This design was run with a modified .lib file in place of the original IHP SG13G2 PDK's. Gate delays, capacitances and power were changed (see the excerpt below), so these are not the results of the original IHP SG13G2. The PDK's .lef, .gds and wire RC files are unchanged.

## config.mk

```make
export PLATFORM = ihp-sg13g2
export DESIGN_NAME = crc8_frame_check
export DESIGN_NICKNAME = d
export VERILOG_FILES = /design/src/rtl/crc8_frame_check.sv
export SDC_FILE = /design/constraint.sdc
export NUM_CORES = 1
export LEC_CHECK = 0
export BUFFER_PORTS_ARGS = -buffer_cell sg13g2_buf_2
export CORE_AREA = 20 20 124 127
export DETAILED_ROUTE_END_ITERATION = 12
export DIE_AREA = 0 0 144 147
export GPL_ROUTABILITY_DRIVEN = 0
export LIB_FILES = /design/modified/sg13g2_stdcell_typ_1p20V_25C.lib
export PLACE_DENSITY = 0.49
export SLEW_MARGIN = 20
export SYNTH_ARGS = -nofsm -noshare
export SYNTH_HDL_FRONTEND = slang
export SYNTH_SLANG_ARGS = --single-unit
```

## constraint.sdc

```tcl
create_clock -name clk -period 2.1 [get_ports clk]
set_input_delay 0.21 -clock clk [delete_from_list [all_inputs] [get_ports clk]]
set_output_delay 0.21 -clock clk [all_outputs]
set_load 0.1 [all_outputs]
```

## src/rtl/crc8_frame_check.sv

```systemverilog
// crc8_frame_check: receive-side CRC-8 frame checker (poly 0x07, init 0x00,
// MSB first, no reflection, no final XOR). The last byte of each frame is the
// transmitter's CRC, so a correct frame leaves a residue of 0x00.
// Optional build macro: CRC8_CHK_PARALLEL_EN folds the eight bit-steps of a
// byte into a single SHIFT cycle; results are identical to the serial engine.
module crc8_frame_check #(
  parameter int unsigned MAX_BYTES = 255
) (
  input  logic       clk,
  input  logic       rst_n,
  input  logic       clr,
  input  logic [7:0] in_data,
  input  logic       in_valid,
  input  logic       in_last,
  output logic       in_ready,
  output logic       done,
  output logic       crc_ok,
  output logic       len_err,
  output logic [7:0] residue,
  output logic [7:0] byte_cnt
);

  typedef enum logic [1:0] {IDLE, SHIFT, DONE} state_t;

  localparam logic [7:0] MAX_B = 8'(MAX_BYTES);

  state_t     state_q;
  logic [7:0] data_q;
  logic       last_q;
  logic [7:0] residue_q;
  logic [7:0] residue_d;
  logic [7:0] byte_cnt_q;
  logic       new_frame_q;
  logic       in_ready_q;
  logic       done_q;
  logic       crc_ok_q;
  logic       len_err_q;
  logic [7:0] cnt_base;
  logic [7:0] cnt_inc;
  logic       len_base;
  logic       shift_final;
  logic       short_frame;
`ifndef CRC8_CHK_PARALLEL_EN
  logic [2:0] bit_idx_q;
`endif

  // One CRC bit-step: shift left, fold in the polynomial when the feedback is set.
  function automatic logic [7:0] crc_step(input logic [7:0] r, input logic b);
    logic fb;
    fb = r[7] ^ b;
    return {r[6:0], 1'b0} ^ (fb ? 8'h07 : 8'h00);
  endfunction

  // Next residue for the current SHIFT cycle and whether it finishes the byte.
  always_comb begin
    residue_d = residue_q;
`ifdef CRC8_CHK_PARALLEL_EN
    for (int unsigned i = 0; i < 8; i++) begin
      residue_d = crc_step(residue_d, data_q[3'(7 - i)]);
    end
    shift_final = 1'b1;
`else
    residue_d   = crc_step(residue_q, data_q[bit_idx_q]);
    shift_final = (bit_idx_q == 3'd0);
`endif
  end

  // Frame bookkeeping: the first byte of a frame counts from a cleared state.
  always_comb begin
    cnt_base    = new_frame_q ? '0 : byte_cnt_q;
    len_base    = new_frame_q ? 1'b0 : len_err_q;
    cnt_inc     = (cnt_base == 8'hFF) ? cnt_base : cnt_base + 8'd1;
    short_frame = (byte_cnt_q < 8'd2);
  end

  // Control FSM with registered outputs; clr overrides any accept on the same edge.
  always_ff @(posedge clk or negedge rst_n) begin
    if (!rst_n) begin
      state_q     <= IDLE;
      data_q      <= '0;
      last_q      <= 1'b0;
      residue_q   <= '0;
      byte_cnt_q  <= '0;
      new_frame_q <= 1'b1;
      in_ready_q  <= 1'b1;
      done_q      <= 1'b0;
      crc_ok_q    <= 1'b0;
      len_err_q   <= 1'b0;
`ifndef CRC8_CHK_PARALLEL_EN
      bit_idx_q   <= '0;
`endif
    end else if (clr) begin
      state_q     <= IDLE;
      data_q      <= '0;
      last_q      <= 1'b0;
      residue_q   <= '0;
      byte_cnt_q  <= '0;
      new_frame_q <= 1'b1;
      in_ready_q  <= 1'b1;
      done_q      <= 1'b0;
      crc_ok_q    <= 1'b0;
      len_err_q   <= 1'b0;
`ifndef CRC8_CHK_PARALLEL_EN
      bit_idx_q   <= '0;
`endif
    end else begin
      case (state_q)
        IDLE: begin
          if (in_valid && in_ready_q) begin
            data_q      <= in_data;
            last_q      <= in_last;
            byte_cnt_q  <= cnt_inc;
            len_err_q   <= len_base | (cnt_base >= MAX_B);
            new_frame_q <= 1'b0;
            in_ready_q  <= 1'b0;
            state_q     <= SHIFT;
`ifndef CRC8_CHK_PARALLEL_EN
            bit_idx_q   <= 3'd7;
`endif
            if (new_frame_q) begin
              residue_q <= '0;
              crc_ok_q  <= 1'b0;
            end
          end
        end
        SHIFT: begin
          residue_q <= residue_d;
`ifndef CRC8_CHK_PARALLEL_EN
          bit_idx_q <= bit_idx_q - 3'd1;
`endif
          if (shift_final) begin
            if (last_q) begin
              // Result is registered together with the done pulse so it is valid from done onward.
              state_q   <= DONE;
              done_q    <= 1'b1;
              len_err_q <= len_err_q | short_frame;
              crc_ok_q  <= (residue_d == '0) && !len_err_q && !short_frame;
            end else begin
              state_q    <= IDLE;
              in_ready_q <= 1'b1;
            end
          end
        end
        DONE: begin
          done_q      <= 1'b0;
          in_ready_q  <= 1'b1;
          new_frame_q <= 1'b1;
          state_q     <= IDLE;
        end
        default: begin
          state_q    <= IDLE;
          in_ready_q <= 1'b1;
          done_q     <= 1'b0;
        end
      endcase
    end
  end

  assign in_ready = in_ready_q;
  assign done     = done_q;
  assign crc_ok   = crc_ok_q;
  assign len_err  = len_err_q;
  assign residue  = residue_q;
  assign byte_cnt = byte_cnt_q;

endmodule
```

## ihp-sg13g2_excerpts/config.mk

```make
# From ihp-sg13g2/config.mk (excerpt)
# The design's config.mk overrides what is set with ?=.
export DONT_USE_CELLS += \
sg13g2_lgcp_1 \
sg13g2_sighold \
sg13g2_slgcp_1 \
sg13g2_dfrbp_2
export CORE_MARGIN ?= 17.5
export PLACE_DENSITY ?= 0.65
export MIN_ROUTING_LAYER    ?= Metal2
export MAX_ROUTING_LAYER    ?= Metal5
```

## ihp-sg13g2_excerpts/tech.lef

```lef
# From ihp-sg13g2/lef/sg13g2_tech.lef (excerpt)
LAYER Metal2
  TYPE ROUTING ;
  DIRECTION VERTICAL ;
  PITCH 0.48 ;
  WIDTH 0.20 ;
END Metal2
LAYER Metal3
  TYPE ROUTING ;
  DIRECTION HORIZONTAL ;
  PITCH 0.42 ;
  WIDTH 0.20 ;
END Metal3
LAYER Metal4
  TYPE ROUTING ;
  DIRECTION VERTICAL ;
  PITCH 0.48 ;
  WIDTH 0.20 ;
END Metal4
LAYER Metal5
  TYPE ROUTING ;
  DIRECTION HORIZONTAL ;
  PITCH 0.42 ;
  WIDTH 0.20 ;
END Metal5
# From ihp-sg13g2/lef/sg13g2_stdcell.lef (excerpt)
SITE CoreSite
  CLASS CORE ;
  SIZE 0.48 BY 3.78 ;
END CoreSite
```

## ihp-sg13g2_excerpts/setRC.tcl

```tcl
# From ihp-sg13g2/setRC.tcl (excerpt)
# Resistance in kohm and capacitance in pF, per um of wire. Final timing uses extracted values instead.
set_layer_rc -layer Metal2 -resistance 2.53519E-03 -capacitance 1.69121E-04
set_layer_rc -layer Metal3 -resistance 1.54329E-03 -capacitance 1.82832E-04
set_layer_rc -layer Metal4 -resistance 6.31424E-04 -capacitance 1.66454E-04
set_layer_rc -layer Metal5 -resistance 6.84051E-04 -capacitance 8.57431E-05
set_wire_rc -signal -resistance 2.07259E-03 -capacitance 1.73072E-04
set_wire_rc -clock -resistance 2.48603E-03 -capacitance 1.44812E-04
```

## ihp-sg13g2_excerpts/modified/cells.lib

```liberty
/* modified .lib: these are not the original PDK's values */
/* An excerpt, not the whole library; the values are the modified ones that the flow read. Cells:
   for some kinds of gate, the type with the most total area after synthesis (run 1). Some cells of
   the worst setup path after synthesis (run 1) are included. Some of that path's arcs have their
   delay table, with only the index points near the path's slews and loads. Where several tables fit
   an arc's edges, the slowest sets its delay; tables that set no delay on this path are left out.
   The other tables are samples, cut to their first index points. Other cells, attributes and tables
   are omitted. */
/* /design/modified/sg13g2_stdcell_typ_1p20V_25C.lib (modified) */
library (sg13g2_stdcell_typ_1p20V_25C) {
  delay_model : table_lookup;
  capacitive_load_unit (1,pf);
  leakage_power_unit : "1pW";
  time_unit : "1ns";
  voltage_unit : "1V";
  input_threshold_pct_fall : 50;
  input_threshold_pct_rise : 50;
  nom_voltage : 1.2;
  output_threshold_pct_fall : 50;
  output_threshold_pct_rise : 50;
  slew_lower_threshold_pct_fall : 20;
  slew_lower_threshold_pct_rise : 20;
  slew_upper_threshold_pct_fall : 80;
  slew_upper_threshold_pct_rise : 80;
  power_lut_template (POWER_7x7ds1) {
    variable_1 : input_transition_time;
    variable_2 : total_output_net_capacitance;
  }
  lu_table_template (TIMING_DELAY_7x7ds1) {
    variable_1 : input_net_transition;
    variable_2 : total_output_net_capacitance;
  }
  power_lut_template (passive_POWER_7x1ds1) {
    variable_1 : input_transition_time;
  }
  cell (sg13g2_a22oi_1) {
    area : 10.8486;
    cell_leakage_power : 206.909;
    pin (Y) {
      direction : "output";
      function : "!((A1*A2)+(B1*B2))";
      max_capacitance : 0.3;
      timing () {
        related_pin : "B2";
        timing_sense : negative_unate;
        timing_type : combinational;
        when : "(A1 * !A2)";
        cell_fall (TIMING_DELAY_7x7ds1) {
          index_1 ("0.174, 0.3294");
          index_2 ("0.001, 0.0234, 0.039");
          values ( \
            "0.109043, 0.303595, 0.40476", \
            "0.137565, 0.386688, 0.504927" \
          );
        }
      }
      internal_power () {
        related_pin : "B2";
        rise_power (POWER_7x7ds1) {
          index_1 ("0.0186, 0.0966");
          index_2 ("0.001, 0.0234");
          values ( \
            "0.00247893, 0.00271301", \
            "0.00222526, 0.0024964" \
          );
        }
      }
    }
    pin (A1) {
      direction : "input";
      capacitance : 0.00211045;
    }
    pin (A2) {
      direction : "input";
      capacitance : 0.00210507;
    }
    pin (B1) {
      direction : "input";
      capacitance : 0.00206575;
    }
    pin (B2) {
      direction : "input";
      capacitance : 0.00205047;
    }
  }
  cell (sg13g2_and2_1) {
    area : 9.072;
    cell_leakage_power : 236.689;
    pin (X) {
      direction : "output";
      function : "(A*B)";
      max_capacitance : 0.3;
      timing () {
        related_pin : "A";
        timing_sense : positive_unate;
        timing_type : combinational;
        cell_rise (TIMING_DELAY_7x7ds1) {
          index_1 ("0.0186, 0.0966");
          index_2 ("0.001, 0.0234");
          values ( \
            "0.0769051, 0.156695", \
            "0.114245, 0.195164" \
          );
        }
      }
    }
    pin (A) {
      direction : "input";
      capacitance : 0.00188149;
    }
    pin (B) {
      direction : "input";
      capacitance : 0.00187673;
    }
  }
  cell (sg13g2_buf_1) {
    area : 7.2576;
    cell_leakage_power : 129.071;
    pin (X) {
      direction : "output";
      function : "A";
      max_capacitance : 0.3;
      timing () {
        related_pin : "A";
        timing_sense : positive_unate;
        timing_type : combinational;
        cell_rise (TIMING_DELAY_7x7ds1) {
          index_1 ("0.0186, 0.0966, 0.174");
          index_2 ("0.001, 0.0234, 0.039");
          values ( \
            "0.0661022, 0.153369, 0.211325", \
            "0.110356, 0.198473, 0.256524", \
            "0.138038, 0.227136, 0.285076" \
          );
        }
      }
    }
    pin (A) {
      direction : "input";
      capacitance : 0.00174281;
    }
  }
  cell (sg13g2_dfrbpq_1) {
    area : 48.9888;
    cell_leakage_power : 1046.56;
    pin (Q) {
      direction : "output";
      function : "IQ";
      max_capacitance : 0.3;
      timing () {
        related_pin : "CLK";
        timing_sense : non_unate;
        timing_type : rising_edge;
        cell_rise (TIMING_DELAY_7x7ds1) {
          index_1 ("0.0186, 0.0966");
          index_2 ("0.108, 0.18");
          values ( \
            "0.542978, 0.779999", \
            "0.588178, 0.825349" \
          );
        }
      }
    }
    pin (CLK) {
      direction : "input";
      capacitance : 0.00218805;
      internal_power () {
        rise_power (passive_POWER_7x1ds1) {
          index_1 ("0.0186, 0.0966, 0.174");
          values ( \
            "0.0145818, 0.0140719, 0.0141067" \
          );
        }
      }
    }
    pin (D) {
      direction : "input";
      capacitance : 0.0011215;
    }
    pin (RESET_B) {
      direction : "input";
      capacitance : 0.00401846;
    }
    ff (IQ,IQN) {
      clear : "RESET_B'";
      clocked_on : "CLK";
      next_state : "D";
    }
  }
  cell (sg13g2_inv_1) {
    area : 5.4432;
    cell_leakage_power : 88.2045;
    pin (Y) {
      direction : "output";
      function : "!(A)";
      max_capacitance : 0.3;
      timing () {
        related_pin : "A";
        timing_sense : negative_unate;
        timing_type : combinational;
        cell_rise (TIMING_DELAY_7x7ds1) {
          index_1 ("0.0186, 0.0966, 0.174");
          index_2 ("0.001, 0.0234");
          values ( \
            "0.0230325, 0.0950845", \
            "0.0446134, 0.142664", \
            "0.0553944, 0.180354" \
          );
        }
      }
    }
    pin (A) {
      direction : "input";
      capacitance : 0.00252336;
    }
  }
  cell (sg13g2_mux4_1) {
    area : 38.1024;
    cell_leakage_power : 604.468;
    pin (X) {
      direction : "output";
      function : "(A0*(!S0*!S1))+(A1*(S0*!S1))+(A2*(!S0*S1))+(A3*(S0*S1))";
      max_capacitance : 0.3;
      timing () {
        related_pin : "A0";
        timing_sense : positive_unate;
        timing_type : combinational;
        cell_rise (TIMING_DELAY_7x7ds1) {
          index_1 ("0.0186, 0.0966");
          index_2 ("0.001, 0.0234, 0.039");
          values ( \
            "0.20074, 0.317076, 0.382727", \
            "0.248851, 0.365384, 0.431061" \
          );
        }
      }
    }
    pin (A0) {
      direction : "input";
      capacitance : 0.00250416;
    }
    pin (A1) {
      direction : "input";
      capacitance : 0.00248377;
    }
    pin (A2) {
      direction : "input";
      capacitance : 0.00250295;
    }
    pin (A3) {
      direction : "input";
      capacitance : 0.00255853;
    }
    pin (S0) {
      direction : "input";
      capacitance : 0.0074239;
    }
    pin (S1) {
      direction : "input";
      capacitance : 0.00451624;
    }
  }
  cell (sg13g2_nand2_1) {
    area : 7.2576;
    cell_leakage_power : 178.74;
    pin (Y) {
      direction : "output";
      function : "!(A*B)";
      max_capacitance : 0.3;
    }
    pin (A) {
      direction : "input";
      capacitance : 0.0024819;
    }
    pin (B) {
      direction : "input";
      capacitance : 0.00256118;
    }
  }
  cell (sg13g2_nand3_1) {
    area : 9.072;
    pin (Y) {
      direction : "output";
      function : "!(A*B*C)";
      max_capacitance : 0.3;
      timing () {
        related_pin : "B";
        timing_sense : negative_unate;
        timing_type : combinational;
        cell_fall (TIMING_DELAY_7x7ds1) {
          index_1 ("0.3294, 0.6408");
          index_2 ("0.001, 0.0234, 0.039");
          values ( \
            "0.175727, 0.453535, 0.604189", \
            "0.22279, 0.581663, 0.756469" \
          );
        }
      }
    }
    pin (A) {
      direction : "input";
      capacitance : 0.0024766;
    }
    pin (B) {
      direction : "input";
      capacitance : 0.00258816;
    }
    pin (C) {
      direction : "input";
      capacitance : 0.00256209;
    }
  }
  cell (sg13g2_nor2_1) {
    area : 7.2576;
    cell_leakage_power : 87.8989;
    pin (Y) {
      direction : "output";
      function : "!(A+B)";
      max_capacitance : 0.3;
    }
    pin (A) {
      direction : "input";
      capacitance : 0.00279743;
    }
    pin (B) {
      direction : "input";
      capacitance : 0.00268554;
    }
  }
  cell (sg13g2_nor4_2) {
    area : 21.7728;
    pin (Y) {
      direction : "output";
      function : "!(A+B+C+D)";
      max_capacitance : 0.6;
      timing () {
        related_pin : "C";
        timing_sense : negative_unate;
        timing_type : combinational;
        cell_rise (TIMING_DELAY_7x7ds1) {
          index_1 ("0.0186, 0.0966, 0.174");
          index_2 ("0.001, 0.0468, 0.078");
          values ( \
            "0.0978939, 0.392161, 0.589514", \
            "0.123227, 0.420113, 0.618063", \
            "0.140256, 0.446101, 0.644307" \
          );
        }
      }
    }
    pin (A) {
      direction : "input";
      capacitance : 0.00529817;
    }
    pin (B) {
      direction : "input";
      capacitance : 0.00525979;
    }
    pin (C) {
      direction : "input";
      capacitance : 0.0052183;
    }
    pin (D) {
      direction : "input";
      capacitance : 0.00509125;
    }
  }
  cell (sg13g2_o21ai_1) {
    area : 9.072;
    cell_leakage_power : 221.62;
    pin (Y) {
      direction : "output";
      function : "!((A1+A2)*B1)";
      max_capacitance : 0.3;
      timing () {
        related_pin : "A1";
        timing_sense : negative_unate;
        timing_type : combinational;
        cell_rise (TIMING_DELAY_7x7ds1) {
          index_1 ("0.0186, 0.0966, 0.174, 0.3294");
          index_2 ("0.001, 0.0234");
          values ( \
            "0.106278, 0.355567", \
            "0.151604, 0.407091", \
            "0.181076, 0.451186", \
            "0.222886, 0.531888" \
          );
        }
      }
      internal_power () {
        related_pin : "B1";
        rise_power (POWER_7x7ds1) {
          index_1 ("0.0186, 0.0966, 0.174");
          index_2 ("0.001, 0.0234");
          values ( \
            "0.00163983, 0.00213711", \
            "0.00149133, 0.00190857", \
            "0.0016349, 0.0017685" \
          );
        }
      }
    }
    pin (A1) {
      direction : "input";
      capacitance : 0.00273096;
    }
    pin (A2) {
      direction : "input";
      capacitance : 0.00270589;
    }
    pin (B1) {
      direction : "input";
      capacitance : 0.0025998;
    }
  }
  cell (sg13g2_or2_1) {
    area : 9.072;
    pin (X) {
      direction : "output";
      function : "(A+B)";
      max_capacitance : 0.3;
      timing () {
        related_pin : "A";
        timing_sense : positive_unate;
        timing_type : combinational;
        cell_fall (TIMING_DELAY_7x7ds1) {
          index_1 ("0.174, 0.3294");
          index_2 ("0.001, 0.0234");
          values ( \
            "0.253819, 0.373351", \
            "0.306756, 0.432371" \
          );
        }
      }
    }
    pin (A) {
      direction : "input";
      capacitance : 0.00239469;
    }
    pin (B) {
      direction : "input";
      capacitance : 0.00222821;
    }
  }
  cell (sg13g2_or4_1) {
    area : 14.5152;
    cell_leakage_power : 261.87;
    pin (X) {
      direction : "output";
      function : "(A+B+C+D)";
      max_capacitance : 0.3;
    }
    pin (A) {
      direction : "input";
      capacitance : 0.00251021;
    }
    pin (B) {
      direction : "input";
      capacitance : 0.00242224;
    }
    pin (C) {
      direction : "input";
      capacitance : 0.00239046;
    }
    pin (D) {
      direction : "input";
      capacitance : 0.00231082;
    }
  }
  cell (sg13g2_xor2_1) {
    area : 14.5152;
    cell_leakage_power : 364.089;
    pin (X) {
      direction : "output";
      function : "(A^B)";
      max_capacitance : 0.3;
      timing () {
        related_pin : "A";
        timing_sense : non_unate;
        timing_type : combinational;
        cell_rise (TIMING_DELAY_7x7ds1) {
          index_1 ("0.0186, 0.0966, 0.174");
          index_2 ("0.001, 0.0234, 0.039");
          values ( \
            "0.0675351, 0.219267, 0.323188", \
            "0.100441, 0.257332, 0.361591", \
            "0.120577, 0.289374, 0.394506" \
          );
        }
      }
    }
    pin (A) {
      direction : "input";
      capacitance : 0.00494093;
    }
    pin (B) {
      direction : "input";
      capacitance : 0.00441662;
    }
  }
}
```

The following results are with the modified .lib, not the original.
Cells and area after synthesis (run 1), for the excerpt's cell types
{ "synth_cell_usage": {"columns": ["cell", "n", "total_area_um2"], "rows": [
  ["dfrbpq_1", 35, 1714.6],
  ["o21ai_1", 24, 217.7],
  ["a22oi_1", 17, 184.4],
  ["inv_1", 30, 163.3],
  ["mux4_1", 2, 76.2],
  ["nand2_1", 10, 72.6],
  ["nor2_1", 10, 72.6],
  ["xor2_1", 4, 58.1],
  ["and2_1", 5, 45.4],
  ["buf_1", 6, 43.5],
  ["nand3_1", 3, 27.2],
  ["nor4_2", 1, 21.8],
  ["or4_1", 1, 14.5],
  ["or2_1", 1, 9.1],
  ["types not in the excerpt (12)", 40, 402.8],
  ["total", 189, 3123.8]
]} }

Slew, load and delay along the worst setup path after synthesis (run 1)
No wires, ideal clock.
{ "synth_launch": {"kind": "reg-to-reg", "launch_clk_at_ns": 0.0000} }
{ "synth_arcs": {"columns": ["cell", "arc", "edge_in_out", "in_slew_ns", "output_load_pF", "arc_delay_ns", "t_out_ns"], "rows": [
  ["dfrbpq_1", "CLK->Q", "rise->rise", 0.0000, 0.1156, 0.5572, 0.5572],
  ["nand3_1", "B->Y", "rise->fall", 0.5626, 0.0099, 0.3454, 0.9026],
  ["or2_1", "A->X", "fall->fall", 0.2554, 0.0118, 0.3406, 1.2432],
  ["nor4_2", "C->Y", "fall->rise", 0.1031, 0.0174, 0.2311, 1.4743],
  ["a22oi_1", "B2->Y", "rise->fall", 0.2363, 0.0027, 0.1365, 1.6108],
  ["o21ai_1", "A1->Y", "fall->rise", 0.1243, 0.0011, 0.1635, 1.7743]
]} }
{ "synth_path_end": {"t_arrival_ns": 1.7743, "required_time_ns": 1.9342, "path_slack_ns": 0.1600} }

The following results are with the modified .lib, not the original.
==> results.ini, run 1 <==
[run_status]
status = finished clean

[global_route]
grt_pass1_vias = 1498
grt_pass1_wl_mm = 9.73
antenna_found_initial = 0
grt-ovfl-total = 0
globalRouteTotalUtil = 0.0424
grt_max_degree = 9

[timing]
fin_crit_ps = 1720
hold_viol = 0
rsz0062_at_grt = no
setup_viol = 0
slew_headroom = 0.857
fin_tns_setup_ps = 0
finalWorstSetupSlack_ps = 379
finClkSkew_ps = 6.47
slew_viol_final = 0
finalCritPeriodShare = 0.820
tightest_slew_ps = 359
fmax_mhz = 581
drv_fanout = 0

[finish]
syn_to_final_growth_pct = 15.3
fillers = 718
design_area_um2 = 3600
antenna_cells = 0
layout.nets = 250
drive_gt1_frac = 0.175

[floorplan]
tapCellCount = 0
rows = 27
die_h_um = 147
core_area_um2 = 10600
fp.dieW_um = 144
start_util = 0.295
ios = 33
die_area_um2 = 21200

[routing]
wl_mm = 6.16
wl_metal2_mm = 3.41
first_pass_iters = 4
dr_wl_metal4_um = 55
final_antenna_net_count = 0
via_count = 1429
routedWlPerCell_um = 25.7
metal3_length_mm = 2.70
viasPerCell = 5.95
drt_iter0_drc = 116
drcViolationCount = 0

[clock_network]
clock_latency_ps = 300
clk_pin_slew_ps = 50
root_buffer = buf_4
cts-htree-levels = 3
numCtsBuffers = 9
clockBufferDepth = 2
holdBufCountCts = 0
cts_resized = 0
cts.sinks = 35
cts_tree = done
cts_setup_buffers = 0

[critical_path]
path_delay_family = simple AND/OR/NAND/NOR gates
r2r_cells = 5
crit_type = reg -> reg
startpoint_type = flop
cp_num_buf_inv = 0
path_max_fanout = 7
cp.arrival_ps = 1850
crit_slowest_cell = or2_1
endpoint = len_err$_DFFE_PN0P_
r2r_slack_ps = 380
r2r-end = len_err$_DFFE_PN0P_
cp-end-kind = flop
cp.depth = 5
crit_start = byte_cnt[0]$_DFFE_PN0P_
max_stage_delay_ps = 340
r2r-start = byte_cnt[0]$_DFFE_PN0P_
path_cells = nand3_1, or2_1, nor4_2, a22oi_1, o21ai_1
required_ps = 2230

[yosys]
synth.avg_cell_area_um2 = 16.5
yosysWarnings = 1
ys_ff_latch = 35
synthCells = 189
ys_seq_area_frac = 0.549
mappedNetlistNets = 202
synth.distinct_cells = 26
ys.flop_type = dfrbpq_1
syn_area_um2 = 3120

[place]
portBuffers = 32
place_ws_ps = 404
placed_area_um2 = 3450
post-dp-hpwl_mm = 4.66

[power_and_ir_drop]
vdd_drop_max_uv = 3510
powerDensity_nw_per_um2 = 463
p_leak_nw = 635

[min_path]
min_path_type = in -> reg
min_from = in_data[0]

[run]
maxCapViolations = 0

[worst reg2reg max path, delay by kind of cell (launching register included)]
family          cells  stage delay (ps)
simple gates        3              900
compound gates      2              360
flops               1              290
[per-layer routing]
metal / up-vias / part of all wire / GRT usage
Metal1: 780 / - / -
Metal2: 640 / 0.55 / 0.111
Metal3: 9 / 0.44 / 0.0646
Metal4: 0 / 0.0089 / 0
Metal5: - / 0 / 0
[placed cells by master (no fill, tap or decap), drive strengths merged]
cell / count
a21o: 1
a21oi: 15
a221oi: 1
a22oi: 17
and2: 5
and4: 1
buf: 55
dfrbpq: 35
inv: 35
mux2: 1
mux4: 2
nand2: 10
nand2b: 3
nand3: 3
nand4: 2
nor2: 10
nor2b: 2
nor3: 6
nor4: 5
o21ai: 24
or2: 1
or4: 1
xnor2: 1
xor2: 4
[flip-flops by register name, summed over array words and instances, names as in the netlist, 2 cells and up]
signal	flops
data_q	8
byte_cnt	8
bit_idx_q	3
state_q	2
residue	8
[area by class of cell]
cell class	instances	area [um2]	share of cell area
repair buffers	46	392	0.109
flip-flops and latches	35	1710	0.476
inverters	30	163	0.0453
clock inverters	5	27.2	0.00755
multi-input cells	115	1180	0.326
clock buffers	9	131	0.0363
[synth_stat cells, types with 2 or more instances]
| library cell | n | share of area |
|---|---|---|
| a22oi_1 | 17 | 0.059 |
| buf_2 | 3 | 0.0087 |
| xor2_1 | 4 | 0.019 |
| buf_1 | 6 | 0.014 |
| nand2b_1 | 3 | 0.0087 |
| inv_1 | 30 | 0.052 |
| mux4_1 | 2 | 0.024 |
| nor2b_1 | 2 | 0.0058 |
| nor2_1 | 10 | 0.023 |
| nand3_1 | 3 | 0.0087 |
| a21oi_1 | 15 | 0.044 |
| dfrbpq_1 | 35 | 0.55 |
| nand4_1 | 2 | 0.0070 |
| o21ai_1 | 24 | 0.070 |
| and2_1 | 5 | 0.015 |
| nor3_1 | 6 | 0.017 |
| nor4_1 | 4 | 0.014 |
| nand2_1 | 10 | 0.023 |
[how the worst min path moves through the flow]
stage                          endpoint  slack (ps)  depth (start not counted)
2_1_floorplan  bit_idx_q[0]$_DFFE_PN0P_         330                          0
3_3_place_gp           done$_DFFE_PN0P_         370                          2
3_5_place_dp           done$_DFFE_PN0P_         370                          2
4_1_cts           data_q[5]$_DFFE_PN0P_         120                          3
5_1_grt           data_q[2]$_DFFE_PN0P_         110                          3
6_report          data_q[0]$_DFFE_PN0P_         140                          3
[kinds of logic (layout without fill, tap and decap cells)]
family | Yosys count | count (layout) | synth area share
AO/OA/AOI/OAI | 58 | 58 | 0.181
XOR/XNOR | 5 | 5 | 0.0232
buffers and inverters | 39 | 90 | 0.0749
flip-flops | 35 | 35 | 0.549
multiplexers | 3 | 3 | 0.0302
AND/OR/NAND/NOR | 49 | 49 | 0.142
[where the power goes]
| part | internal, W | switching [W] |
|---|---|---|
| logic | 0.0000514 | 0.0000841 |
| registers | 0.00123 | 0.0000185 |
| clock network | 0.000138 | 0.000140 |
| total | 0.00142 | 0.000243 |
[per-stage QoR]
step	cells	utilization	total power [W]	hold WS, ps
4_1_cts	240	0.341	0.00168	124
2_1_floorplan	189	-	0.00136	325
3_3_place_gp	226	0.326	0.00141	365
3_5_place_dp	226	0.326	0.00141	367
5_1_grt	240	0.341	0.00173	111
6_report	240	0.341	0.00167	142
No activity file was read; power rests on OpenSTA's default activity.
==> run 2, diff against run 1 <==
==> constraint.sdc (replaced) <==
create_clock -name clk -period 1.61 [get_ports clk]
set_input_delay 0.161 -clock clk [delete_from_list [all_inputs] [get_ports clk]]
set_output_delay 0.161 -clock clk [all_outputs]
set_load 0.1 [all_outputs]
The following results are with the modified .lib, not the original.
==> run 2 against run 1 <==
- first-iteration DRC count is 47% lower
- critical path depth unchanged
- power grew 32%
- wire length is 0.58% higher
- clock skew increased by 2.4 ps
- utilization increased by 1.1 points
- highest routed layer unchanged
- count of clock-buffer cells in the layout grew 2
- via count grew 2.5%
- non-clock buffer count grew 12
==> results.ini, run 2 (synthesis results as in run 1) <==
[finish]
drive_gt1_frac = 0.193
antenna_cells = 0
final-seq-area_um2 = 1730
syn_to_final_growth_pct = 19.0
final_cell_mix = inv_1 (35), buf_2 (33), dfrbpq_1 (29)
multiInputGateArea_um2 = 1180
final_util = 0.351
design_area_um2 = 3720
mostFrequentLayoutCell = inv_1
fillers = 707
layout.nets = 262

[routing]
dr_wl_metal4_um = 39
first_pass_iters = 4
drcViolationCount = 0
via_count = 1465
metal3_length_mm = 2.71
wl_mm = 6.20
final_antenna_net_count = 0
routedWlPerCell_um = 24.4
viasPerCell = 5.77
drt_iter0_drc = 62
wl_metal2_mm = 3.44

[clock_network]
cts_tree = done
clk_pin_slew_ps = 50
clockBufferDepth = 2
cts.sinks = 35
clock_latency_ps = 300
cts-htree-levels = 3
numCtsBuffers = 9
root_buffer = buf_4

[floorplan]
core_area_um2 = 10600
start_util = 0.295
fp.dieW_um = 144
rows = 27
die_h_um = 147
ios = 33
tapCellCount = 0
die_area_um2 = 21200

[critical_path]
r2r-start = bit_idx_q[0]$_DFFE_PN0P_
startpoint_type = flop
cp.arrival_ps = 1640
r2r_cells = 5
path_max_fanout = 4
crit_type = reg -> reg
r2r-end = crc_ok$_DFFE_PN0P_
r2r_slack_ps = 120
cp-end-kind = flop
required_ps = 1760

[timing]
fin_crit_ps = 1490
tightest_slew_ps = 293
hold_viol = 0
finalCritPeriodShare = 0.925
setup_viol = 0
drv_fanout = 0
slew_headroom = 0.883
finalWorstSetupSlack_ps = 121
fin_tns_setup_ps = 0
fmax_mhz = 672
finClkSkew_ps = 8.82
slew_viol_final = 0
hold_ws_ps = 63.6

[run]
maxCapViolations = 0

[global_route]
antenna_found_initial = 0
grt_max_degree = 9
grt_pass1_vias = 1540
globalRouteTotalUtil = 0.0419
grt-ovfl-total = 0
grt_pass1_wl_mm = 9.68

[power_and_ir_drop]
vdd_drop_max_uv = 5090
powerDensity_nw_per_um2 = 592
p_leak_nw = 627

[min_path]
whs_path_depth = 2
min_path_type = in -> reg
whs_endpoint = in_ready$_DFFE_PN1P_
min_from = clr

[run_status]
status = finished clean

[place]
post-dp-hpwl_mm = 4.82
place_ws_ps = 92.7
placed_area_um2 = 3530
portBuffers = 32

run 2: per-layer routing:
metal	global-route usage	up-vias	part of all wire
Metal1	-	809	-
Metal2	0.109	648	0.56
Metal3	0.0642	8	0.44
Metal4	0	0	0.0063
Metal5	0	-	0
run 2: worst max path at each step:
| stage | startpoint | end | slack [ps] | cells after the start |
|---|---|---|---|---|
| final | bit_idx_q[0]$_DFFE_PN0P_ | crc_ok$_DFFE_PN0P_ | 120 | 5 |
| after global routing | byte_cnt[2]$_DFFE_PN0P_ | len_err$_DFFE_PN0P_ | -10 | 5 |
| after CTS | bit_idx_q[0]$_DFFE_PN0P_ | crc_ok$_DFFE_PN0P_ | 60 | 5 |
| after detailed placement | bit_idx_q[0]$_DFFE_PN0P_ | crc_ok$_DFFE_PN0P_ | 90 | 5 |
| after global placement | bit_idx_q[0]$_DFFE_PN0P_ | crc_ok$_DFFE_PN0P_ | 120 | 5 |
| after floorplan | byte_cnt[0]$_DFFE_PN0P_ | len_err$_DFFE_PN0P_ | -60 | 5 |
run 2: metrics by stage:
stage               cells  total power (W)
finish                254          0.00220
global route          254          0.00228
CTS                   252          0.00222
detailed placement    236          0.00184
global placement      236          0.00184
floorplan             189          0.00178
run 2: where the power goes:
| group | switching [W] | total, W | internal (W) |
|---|---|---|---|
| registers | 0.0000201 | 0.00163 | 0.00161 |
| clock network | 0.000192 | 0.000384 | 0.000192 |
| logic | 0.000113 | 0.000184 | 0.0000706 |
run 2: final cells by class:
type / count / share of cell area
flip-flops and latches: 35 / 0.464
inverters: 30 / 0.0439
clock buffers: 11 / 0.0390
multi-input cells: 115 / 0.316
clock inverters: 5 / 0.00732
repair buffers: 58 / 0.129
run 2: worst max-delay path: stages (launching register included):
cell and delay, ps:
dfrbpq_2 260, mux4_1 340, mux2_1 210, xnor2_1 220
nand4_1 220, nand2_1 90
run 2: timing repair:
action,in CTS,in global routing
gates resized for setup,0,2
setup endpoints to repair,0,10
setup buffers,0,2
hold buffers,0,0
